--- src/rtl/cq_poller.sv ---
// cq_poller: walks a completion queue over AXI, hands each new entry to the host side and
// rings the CQ head doorbell. Optional poll backoff is enabled by defining CQ_POLL_BACKOFF_EN.
module cq_poller #(
    parameter logic [31:0] CQ_BASE    = 32'h20400,
    parameter int          DEPTH      = 16,
    parameter logic [31:0] DB_ADDR    = 32'h100C,
    parameter int          POLL_DELAY = 16
) (
    input  logic                     clk,
    input  logic                     rstn,
    output logic [31:0]              cq_araddr,
    output logic [7:0]               cq_arlen,
    output logic [2:0]               cq_arsize,
    output logic [1:0]               cq_arburst,
    output logic                     cq_arvalid,
    input  logic                     cq_arready,
    input  logic [127:0]             cq_rdata,
    input  logic [1:0]               cq_rresp,
    input  logic                     cq_rlast,
    input  logic                     cq_rvalid,
    output logic                     cq_rready,
    output logic [31:0]              db_awaddr,
    output logic                     db_awvalid,
    input  logic                     db_awready,
    output logic [31:0]              db_wdata,
    output logic [3:0]               db_wstrb,
    output logic                     db_wvalid,
    input  logic                     db_wready,
    input  logic [1:0]               db_bresp,
    input  logic                     db_bvalid,
    output logic                     db_bready,
    output logic                     cpl_valid,
    input  logic                     cpl_ready,
    output logic [15:0]              cpl_cid,
    output logic [14:0]              cpl_status,
    output logic [$clog2(DEPTH)-1:0] sq_head,
    output logic [$clog2(DEPTH)-1:0] cq_head
);

    localparam int IW = $clog2(DEPTH);

    typedef enum logic [2:0] {
        IDLE, AR, R, CPL, DB, B
`ifdef CQ_POLL_BACKOFF_EN
        , WAIT
`endif
    } state_t;

    state_t          state;
    state_t          state_n;
    logic            exp_phase;
    logic            aw_done;
    logic            w_done;
    logic [IW-1:0]   entry_sqh;
    logic [IW-1:0]   head_nxt;
    logic            beat_match;
    logic            aw_ok;
    logic            w_ok;

`ifdef CQ_POLL_BACKOFF_EN
    localparam int BW = $clog2(POLL_DELAY + 1);
    logic [BW-1:0]   bcnt;
`endif

    // Response fields that carry no meaning for this block.
    logic unused_bits;
    assign unused_bits = ^{cq_rlast, db_bresp, cq_rdata[63:0], cq_rdata[95:64+IW]};

    assign head_nxt   = cq_head + IW'(1);
    assign beat_match = (cq_rresp == 2'b00) && (cq_rdata[112] == exp_phase);
    assign aw_ok      = aw_done || (db_awvalid && db_awready);
    assign w_ok       = w_done  || (db_wvalid  && db_wready);

    assign cq_araddr  = CQ_BASE + {{(32-IW-4){1'b0}}, cq_head, 4'b0000};
    assign cq_arlen   = 8'd0;
    assign cq_arsize  = 3'd4;
    assign cq_arburst = 2'd1;
    assign cq_arvalid = (state == AR);
    assign cq_rready  = (state == R);
    assign cpl_valid  = (state == CPL);
    assign db_awaddr  = DB_ADDR;
    assign db_wdata   = {{(32-IW){1'b0}}, head_nxt};
    assign db_wstrb   = 4'hF;
    assign db_awvalid = (state == DB) && !aw_done;
    assign db_wvalid  = (state == DB) && !w_done;
    assign db_bready  = (state == B);

    always_ff @(posedge clk) begin
        if (!rstn) begin
            state <= IDLE;
        end else begin
            state <= state_n;
        end
    end

    always_comb begin
        state_n = state;
        case (state)
            IDLE: state_n = AR;
            AR:   if (cq_arready) state_n = R;
            R: begin
                if (cq_rvalid) begin
                    if (beat_match) begin
                        state_n = CPL;
                    end else begin
`ifdef CQ_POLL_BACKOFF_EN
                        state_n = WAIT;
`else
                        state_n = AR;
`endif
                    end
                end
            end
`ifdef CQ_POLL_BACKOFF_EN
            WAIT: if (bcnt == BW'(POLL_DELAY - 1)) state_n = AR;
`endif
            CPL:  if (cpl_ready) state_n = DB;
            // Address and data may complete in either order or together.
            DB:   if (aw_ok && w_ok) state_n = B;
            B:    if (db_bvalid) state_n = AR;
            default: state_n = IDLE;
        endcase
    end

    always_ff @(posedge clk) begin
        if (!rstn) begin
            cq_head    <= '0;
            sq_head    <= '0;
            exp_phase  <= 1'b1;
            cpl_cid    <= '0;
            cpl_status <= '0;
            aw_done    <= 1'b0;
            w_done     <= 1'b0;
        end else begin
            if (state == R && cq_rvalid && beat_match) begin
                cpl_cid    <= cq_rdata[111:96];
                cpl_status <= cq_rdata[127:113];
            end
            if (state == CPL && cpl_ready) begin
                sq_head <= entry_sqh;
                aw_done <= 1'b0;
                w_done  <= 1'b0;
            end
            if (db_awvalid && db_awready) aw_done <= 1'b1;
            if (db_wvalid && db_wready)   w_done  <= 1'b1;
            // The response code is ignored: the head always advances.
            if (state == B && db_bvalid) begin
                cq_head <= head_nxt;
                if (cq_head == IW'(DEPTH - 1)) exp_phase <= ~exp_phase;
            end
        end
    end

    always_ff @(posedge clk) begin
        if (state == R && cq_rvalid && beat_match) begin
            entry_sqh <= cq_rdata[64 +: IW];
        end
    end

`ifdef CQ_POLL_BACKOFF_EN
    always_ff @(posedge clk) begin
        if (!rstn) begin
            bcnt <= '0;
        end else if (state == WAIT) begin
            bcnt <= bcnt + BW'(1);
        end else begin
            bcnt <= '0;
        end
    end
`endif

endmodule

--- config.mk ---
export PLATFORM = asap7
export DESIGN_NAME = cq_poller
export DESIGN_NICKNAME = d
export VERILOG_FILES = /design/src/rtl/cq_poller.sv
export SDC_FILE = /design/constraint.sdc
export NUM_CORES = 1
export LEC_CHECK = 0
export BUFFER_PORTS_ARGS = -buffer_cell BUFx2_ASAP7_75t_R
export CORE_MARGIN = 1
export CORE_UTILIZATION = 35
export CORNER = TC
export CTS_CLUSTER_SIZE = 25
export DETAILED_ROUTE_END_ITERATION = 10
export GPL_ROUTABILITY_DRIVEN = 1
export PLACE_DENSITY = 0.78
export RECOVER_POWER = 25
export SLEW_MARGIN = 20
export SYNTH_ARGS = -nofsm -noshare
export SYNTH_HDL_FRONTEND = slang
export SYNTH_SLANG_ARGS = --single-unit
--- constraint.sdc ---
# times in ps, capacitances in fF
create_clock -name clk -period 230 [get_ports clk]
set_input_delay 46 -clock clk [delete_from_list [all_inputs] [get_ports clk]]
set_output_delay 46 -clock clk [all_outputs]
set_load 1 [all_outputs]
==> results of run 1 <==
stage by stage:
step           area [sq um]  utilization (%)  TNS [ps]  cells  total power [W]
2_1_floorplan         44.57                -    -322.7    463        0.0004235
3_3_place_gp          46.13            41.18    -36.13    532        0.0004317
3_5_place_dp          46.13            41.18    -38.60    532        0.0004336
4_1_cts               48.96            43.71    -425.1    552        0.0005834
5_1_grt               49.97            44.61    -912.0    558        0.0006134
6_report              49.97            44.61    -591.6    558        0.0005928
flip-flops by register name (all words and copies together), names as in the netlist:
name,flops
aw_done,1
cpl_cid,16
cpl_status,15
cq_head,4
entry_sqh,4
exp_phase,1
sq_head,4
state,3
w_done,1
cells in the final DEF, fill, tap and decap left out, drive strengths merged:
cell type / instances
XOR2: 2
OA211: 39
OAI22: 1
INV: 54
OA21: 2
OR2: 1
AND3: 13
AO21: 42
TIEHI: 11
DFFHQN: 49
NOR2: 1
AND4: 1
NAND2: 8
OR3: 3
BUF: 144
AND2: 7
OR4: 2
AO22: 3
XNOR2: 2
TIELO: 94
OAI21: 1
worst max-delay path by stage:
stage	cells after the start	slack (ps)	end
2_1_floorplan	8	-12	cpl_cid[13]
3_3_place_gp	6	-5	cpl_status[0]
3_5_place_dp	6	-5	cpl_status[0]
4_1_cts	4	-49	db_wvalid
5_1_grt	4	-50	db_wvalid
6_report	4	-42	db_awvalid
power by group through the flow:
stage / sequential, W / combinational, W / clock, W
finish: 0.000288 / 0.000170 / 0.000134
floorplan: 0.000299 / 0.000125 / 0
CTS: 0.000288 / 0.000157 / 0.000138
global placement: 0.000300 / 0.000132 / 0
detailed placement: 0.000300 / 0.000134 / 0
global route: 0.000289 / 0.000179 / 0.000146
cells by family (layout without fill, tap and decap cells):
kind of cell,after synthesis,after routing
AND/OR/NAND/NOR,36,36
other,2,105
AO/OA/AOI/OAI,88,88
buffers and inverters,181,198
flip-flops,49,49
XOR/XNOR,4,4
timing repair:
item,CTS,global route
setup endpoints to repair,27,55
resized for setup,31,11
setup buffers,11,6
pin swaps,21,16
hold buffers,0,0
hold endpoints to repair,0,0
gates cloned,1,1
area by class of cell:
cell class	instances	area share [%]
clock inverters	1	0.1459
flip-flops and latches	49	28.60
repair buffers	137	24.10
well taps	78	4.552
multi-input cells	128	27.14
tie cells	105	9.192
inverters	53	4.873
clock buffers	7	1.401
critical path: stages (launching register included):
cell,delay [ps]
DFFHQNx1,69
BUFx3,33
AND3x4,26
AND2x2,22
BUFx3,18
per-layer routing:
layer	global-route usage (%)	up-vias
M1	-	1182
M2	13.76	1538
M7	0	-
M3	11.94	304
M4	4.517	98
M5	3.076	0
M6	0	0
==> impl_metrics.toml, run 1 <==
[worst_setup_path]
worstSetupPathType = "flop to output pin"
worst-r2r-cell-count = 7
worstPathArrival_ps = 226
crit_path_end_kind = "output pin"
r2r_slack_ps = -26
rr_endpoint = "exp_phase"
worstSetupStartpointType = "flop"
critPathRequiredTime_ps = 184
path_max_fanout = 6
timing.rr.start = "state[2]"
crit_start = "state[1]"

[power]
clockPowerShare_pct = 22.7
p_leak_nw = 53.15
powerDensity_nw_per_um2 = 11860
p_int_w = 0.0004269
switchingPower_w = 0.0001659
swShare_pct = 27.98
ir_worst_vdd_v = 0.004665
p_seq_share_pct = 48.6
combinationalPowerShare_pct = 28.7

[cts]
clock_path_buffers = 2
cts_buffers = 5
clock_latency_ps = 59
cts.sinks = 49
cts.clk_slew.worst_paths_ps = 27
h-tree-depth = 2
cts_root_buf = "BUFx4"
cts_tree = "done"

[detailed_routing]
via_per_inst = 5.595
drc = 0
ant_nets = 0
wl_m4_um = 145
vias = 3122
drt-wirelength-per-cell_um = 1.708
drt_iter0_drc = 38
wirelength_um = 953
top_layer = "M5"
route.m3.wl_um = 387
drtPass1Iterations = 3
wl_m2_um = 348

[die]
initial_core_util_pct = 35.75
io-pin-count = 299
dieHeight_um = 12.70
die_area_sq_um = 161.2
coreArea_sq_um = 112.0
num_rows = 39
die_w_um = 12.70

[finish]
syn_to_final_growth_pct = 24.76
n_antenna_cell = 0
multiInputGateArea_sq_um = 13.56
regArea_sq_um = 14.29
num-nets-final = 620
fillers = 576
drive_gt1_share_pct = 43.33

[sta]
fin_crit_ps = 272.2
rsz0062_at_grt = "yes"
tightest_slew_ps = 60.20
clock.fmax_mhz = 3673
max_slew_margin_pct = 81.19
slew_violations = 0
finalCritPeriodShare_pct = 118.4
skew_ps = 4.113
hold_slack_ps = 16.46
finalHoldViolations = 0
layout_setup_ws_ps = -42.24
final-setup-viol-count = 46

[grt]
grt_max_degree = 46
grt_overflow_total = 0
grt_pass1_wl_um = 1431
grtUsageTotal_pct = 6.709
grt_pass1_vias = 3124

[synth]
async_reset_ff_share_pct = 0
synth_compound_gate_area_share_pct = 22.68
ys_warn_count = 1
synth_area_per_cell_sq_um = 0.1113
synth.most_common_cell = "BUFx2"
ys_seq_area_share_pct = 35.68
ys_seq_elements = 49
syn_area_sq_um = 40.05
yosysUniqueCellTypes = 28
synth.area.top_cells = "DFFHQNx1, BUFx2, OA211x2"
post-synth-top-area-cell = "DFFHQNx1"
synthXorXnorAreaFrac_pct = 1.602
synthTopCellsByCount = "BUFx2, INVx1, DFFHQNx1, AO21x1, OA211x2"
synth-adder-area-share_pct = 0
synth-simple-area-share_pct = 8.700
synth_comb_area_leader = "buffers and inverters"
synth_top_flop_cell = "DFFHQNx1"
syn_inst = 360
yosys.area.top_type_share_pct = 35.68

[outcome]
failed_checks = "setup timing"
outcome = "complete, but fails checks"

[hold_path]
hold_depth = 2
min_to = "cpl_cid[5]"
holdCritPathClass = "input pin to flop"
min_from = "cq_rdata[101]"

[place]
dpl.hpwl_um = 718.8
pre_cts_ws_ps = -4.580
numPortBuffers = 98
gp_congestion = 0.5462

[run]
maxCapViolations = 0
No activity file was read; power rests on OpenSTA's default activity.
==> run 2: changes to the inputs <==
--- a/config.mk
+++ b/config.mk
@@ -7,12 +7,12 @@
 export LEC_CHECK = 0
 export BUFFER_PORTS_ARGS = -buffer_cell BUFx2_ASAP7_75t_R
 export CORE_MARGIN = 1
-export CORE_UTILIZATION = 35
+export CORE_UTILIZATION = 42
 export CORNER = TC
 export CTS_CLUSTER_SIZE = 25
 export DETAILED_ROUTE_END_ITERATION = 10
 export GPL_ROUTABILITY_DRIVEN = 1
-export PLACE_DENSITY = 0.78
+export PLACE_DENSITY = 0.87
 export RECOVER_POWER = 25
 export SLEW_MARGIN = 20
 export SYNTH_ARGS = -nofsm -noshare
==> constraint.sdc (replaced) <==
# times in ps, capacitances in fF
create_clock -name clk -period 330 [get_ports clk]
set_input_delay 66 -clock clk [delete_from_list [all_inputs] [get_ports clk]]
set_output_delay 66 -clock clk [all_outputs]
set_load 1 [all_outputs]
==> run 2 against run 1 <==
The run now ends clean; power decreased by 39%; setup slack gained 60 ps; clock skew rose by 1.8 ps; clock power down 42%; highest routed layer unchanged; sequential cell count stayed put.
==> impl_metrics.toml, run 2 (synthesis results as in run 1) <==
[sta]
rsz0062_at_grt = "no"
finalHoldViolations = 0
setup_tns_ps = 0
skew_ps = 5.868
fin_crit_ps = 312.4
clock.fmax_mhz = 3201
finalCritPeriodShare_pct = 94.66
max_slew_margin_pct = 56.29
tightest_slew_ps = 139.9
final-setup-viol-count = 0
slew_violations = 0

[die]
num_rows = 35
die_w_um = 11.77
die_area_sq_um = 138.4
dieHeight_um = 11.77
io-pin-count = 299
initial_core_util_pct = 43.60
coreArea_sq_um = 91.85

[finish]
n_antenna_cell = 0
final_common_cell = "BUFx2"
top_regs = "cpl_cid (16), cpl_status (15)"
multiInputGateArea_sq_um = 13.21
syn_to_final_growth_pct = 11.25
top_register = "cpl_cid"
finish.instance_area_sq_um = 44.56
largest_reg_flops = 16
fillers = 498
most-common-layout-cells = "BUFx2, TIELOx1, INVx1"
regArea_sq_um = 14.29
fin_util_pct = 48.51
num-nets-final = 585
drive_gt1_share_pct = 37.39

[cts]
cts.clk_slew.worst_paths_ps = 43
cts_buffers = 5
cts_tree = "done"
cts_root_buf = "BUFx2"
cts.sinks = 49
cts-hold-fix-buffers = 0
h-tree-depth = 2
clock_latency_ps = 56
cts_setup_buffers = 0
cts_resized = 0
clock_path_buffers = 2

[worst_setup_path]
worstSetupStartpointType = "flop"
crit_path_end_kind = "output pin"
path_delay_family = "buffers and inverters"
path_max_fanout = 8
max_stage_delay_ps = 64
crit_slowest_cell = "DFFHQNx1"
crit_path_cell_trace = "BUFx3, INVx1, AND3x1, AND2x2, BUFx2"
worstPathArrival_ps = 246
path_buf_inv = 3
critPathRequiredTime_ps = 264
worstSetupPathType = "flop to output pin"

[detailed_routing]
via_per_inst = 5.656
drc = 0
ant_nets = 0
drtPass1Iterations = 2
wirelength_um = 873
drt-wirelength-per-cell_um = 1.698
drt_iter0_drc = 76
vias = 2907

[grt]
grt_overflow_total = 0
grtUsageTotal_pct = 7.179
grt_pass1_vias = 2969
grt_max_degree = 46
grt_pass1_wl_um = 1313

[power]
powerDensity_nw_per_um2 = 8156
power_w = 0.0003634
ir_worst_vdd_v = 0.002800
p_seq_share_pct = 55.4
p_leak_nw = 41.24
swShare_pct = 28.63
p_int_w = 0.0002593
combinationalPowerShare_pct = 23.4
clockPowerShare_pct = 21.3
switchingPower_w = 0.0001040

[hold_path]
holdCritPathClass = "input pin to flop"

[place]
numPortBuffers = 98
dpl.hpwl_um = 683.7
place_area_sq_um = 44.00
gp_congestion = 0.5418

[run]
maxCapViolations = 0

[outcome]
outcome = "finished, final reports clean"
## run 2: cell types whose count changed in the layout (fill, tap and decap cells not counted), sizes merged
cell | before | now
INV | 54 | 53
BUF | 144 | 109
## run 2: power by group through the flow
| stage | registers, W | logic [W] | clock network [W] |
|---|---|---|---|
| floorplan | 0.000208 | 0.0000873 | 0 |
| global placement | 0.000210 | 0.0000821 | 0 |
| detailed placement | 0.000210 | 0.0000833 | 0 |
| CTS | 0.000201 | 0.0000837 | 0.0000797 |
| global route | 0.000202 | 0.0000897 | 0.0000842 |
| finish | 0.000201 | 0.0000849 | 0.0000772 |
## run 2: layer usage
metal	vias up	GRT usage (%)	routed length (um)
M3	282	13.19	347
M2	1425	14.32	296
M6	0	0	0
M1	1111	-	-
M7	-	0	0
M4	89	5.086	154
M5	0	2.965	75
## run 2: final cells by class
type	instances	share of cell area [%]
sequential	49	32.07
multi-input combinational	128	29.65
timing repair buffer	102	16.82
tie	105	10.31
inverter	53	5.334
tap	70	4.581
clock buffer	7	1.243
## run 2: final timing paths
| path | startpoint | endpoint | slack (ps) | cells after the start |
|---|---|---|---|---|
| setup reg to reg | state[1] | cpl_cid[10] | 36 | 5 |
| hold reg to reg | entry_sqh[1] | entry_sqh[1] | 64 | 2 |
| setup / recovery | state[2] | db_awvalid | 18 | 5 |
| hold / removal | cq_rdata[116] | cpl_status[3] | 35 | 2 |
## run 2: metrics by stage
stage,instances,worst slack (ps),hold slack [ps]
after CTS,514,17.07,33.03
after detailed placement,507,35.62,65.04
after floorplan,463,87.95,63.64
after global routing,514,8.114,28.81
after global placement,507,37.10,65.23
final,514,17.63,35.43
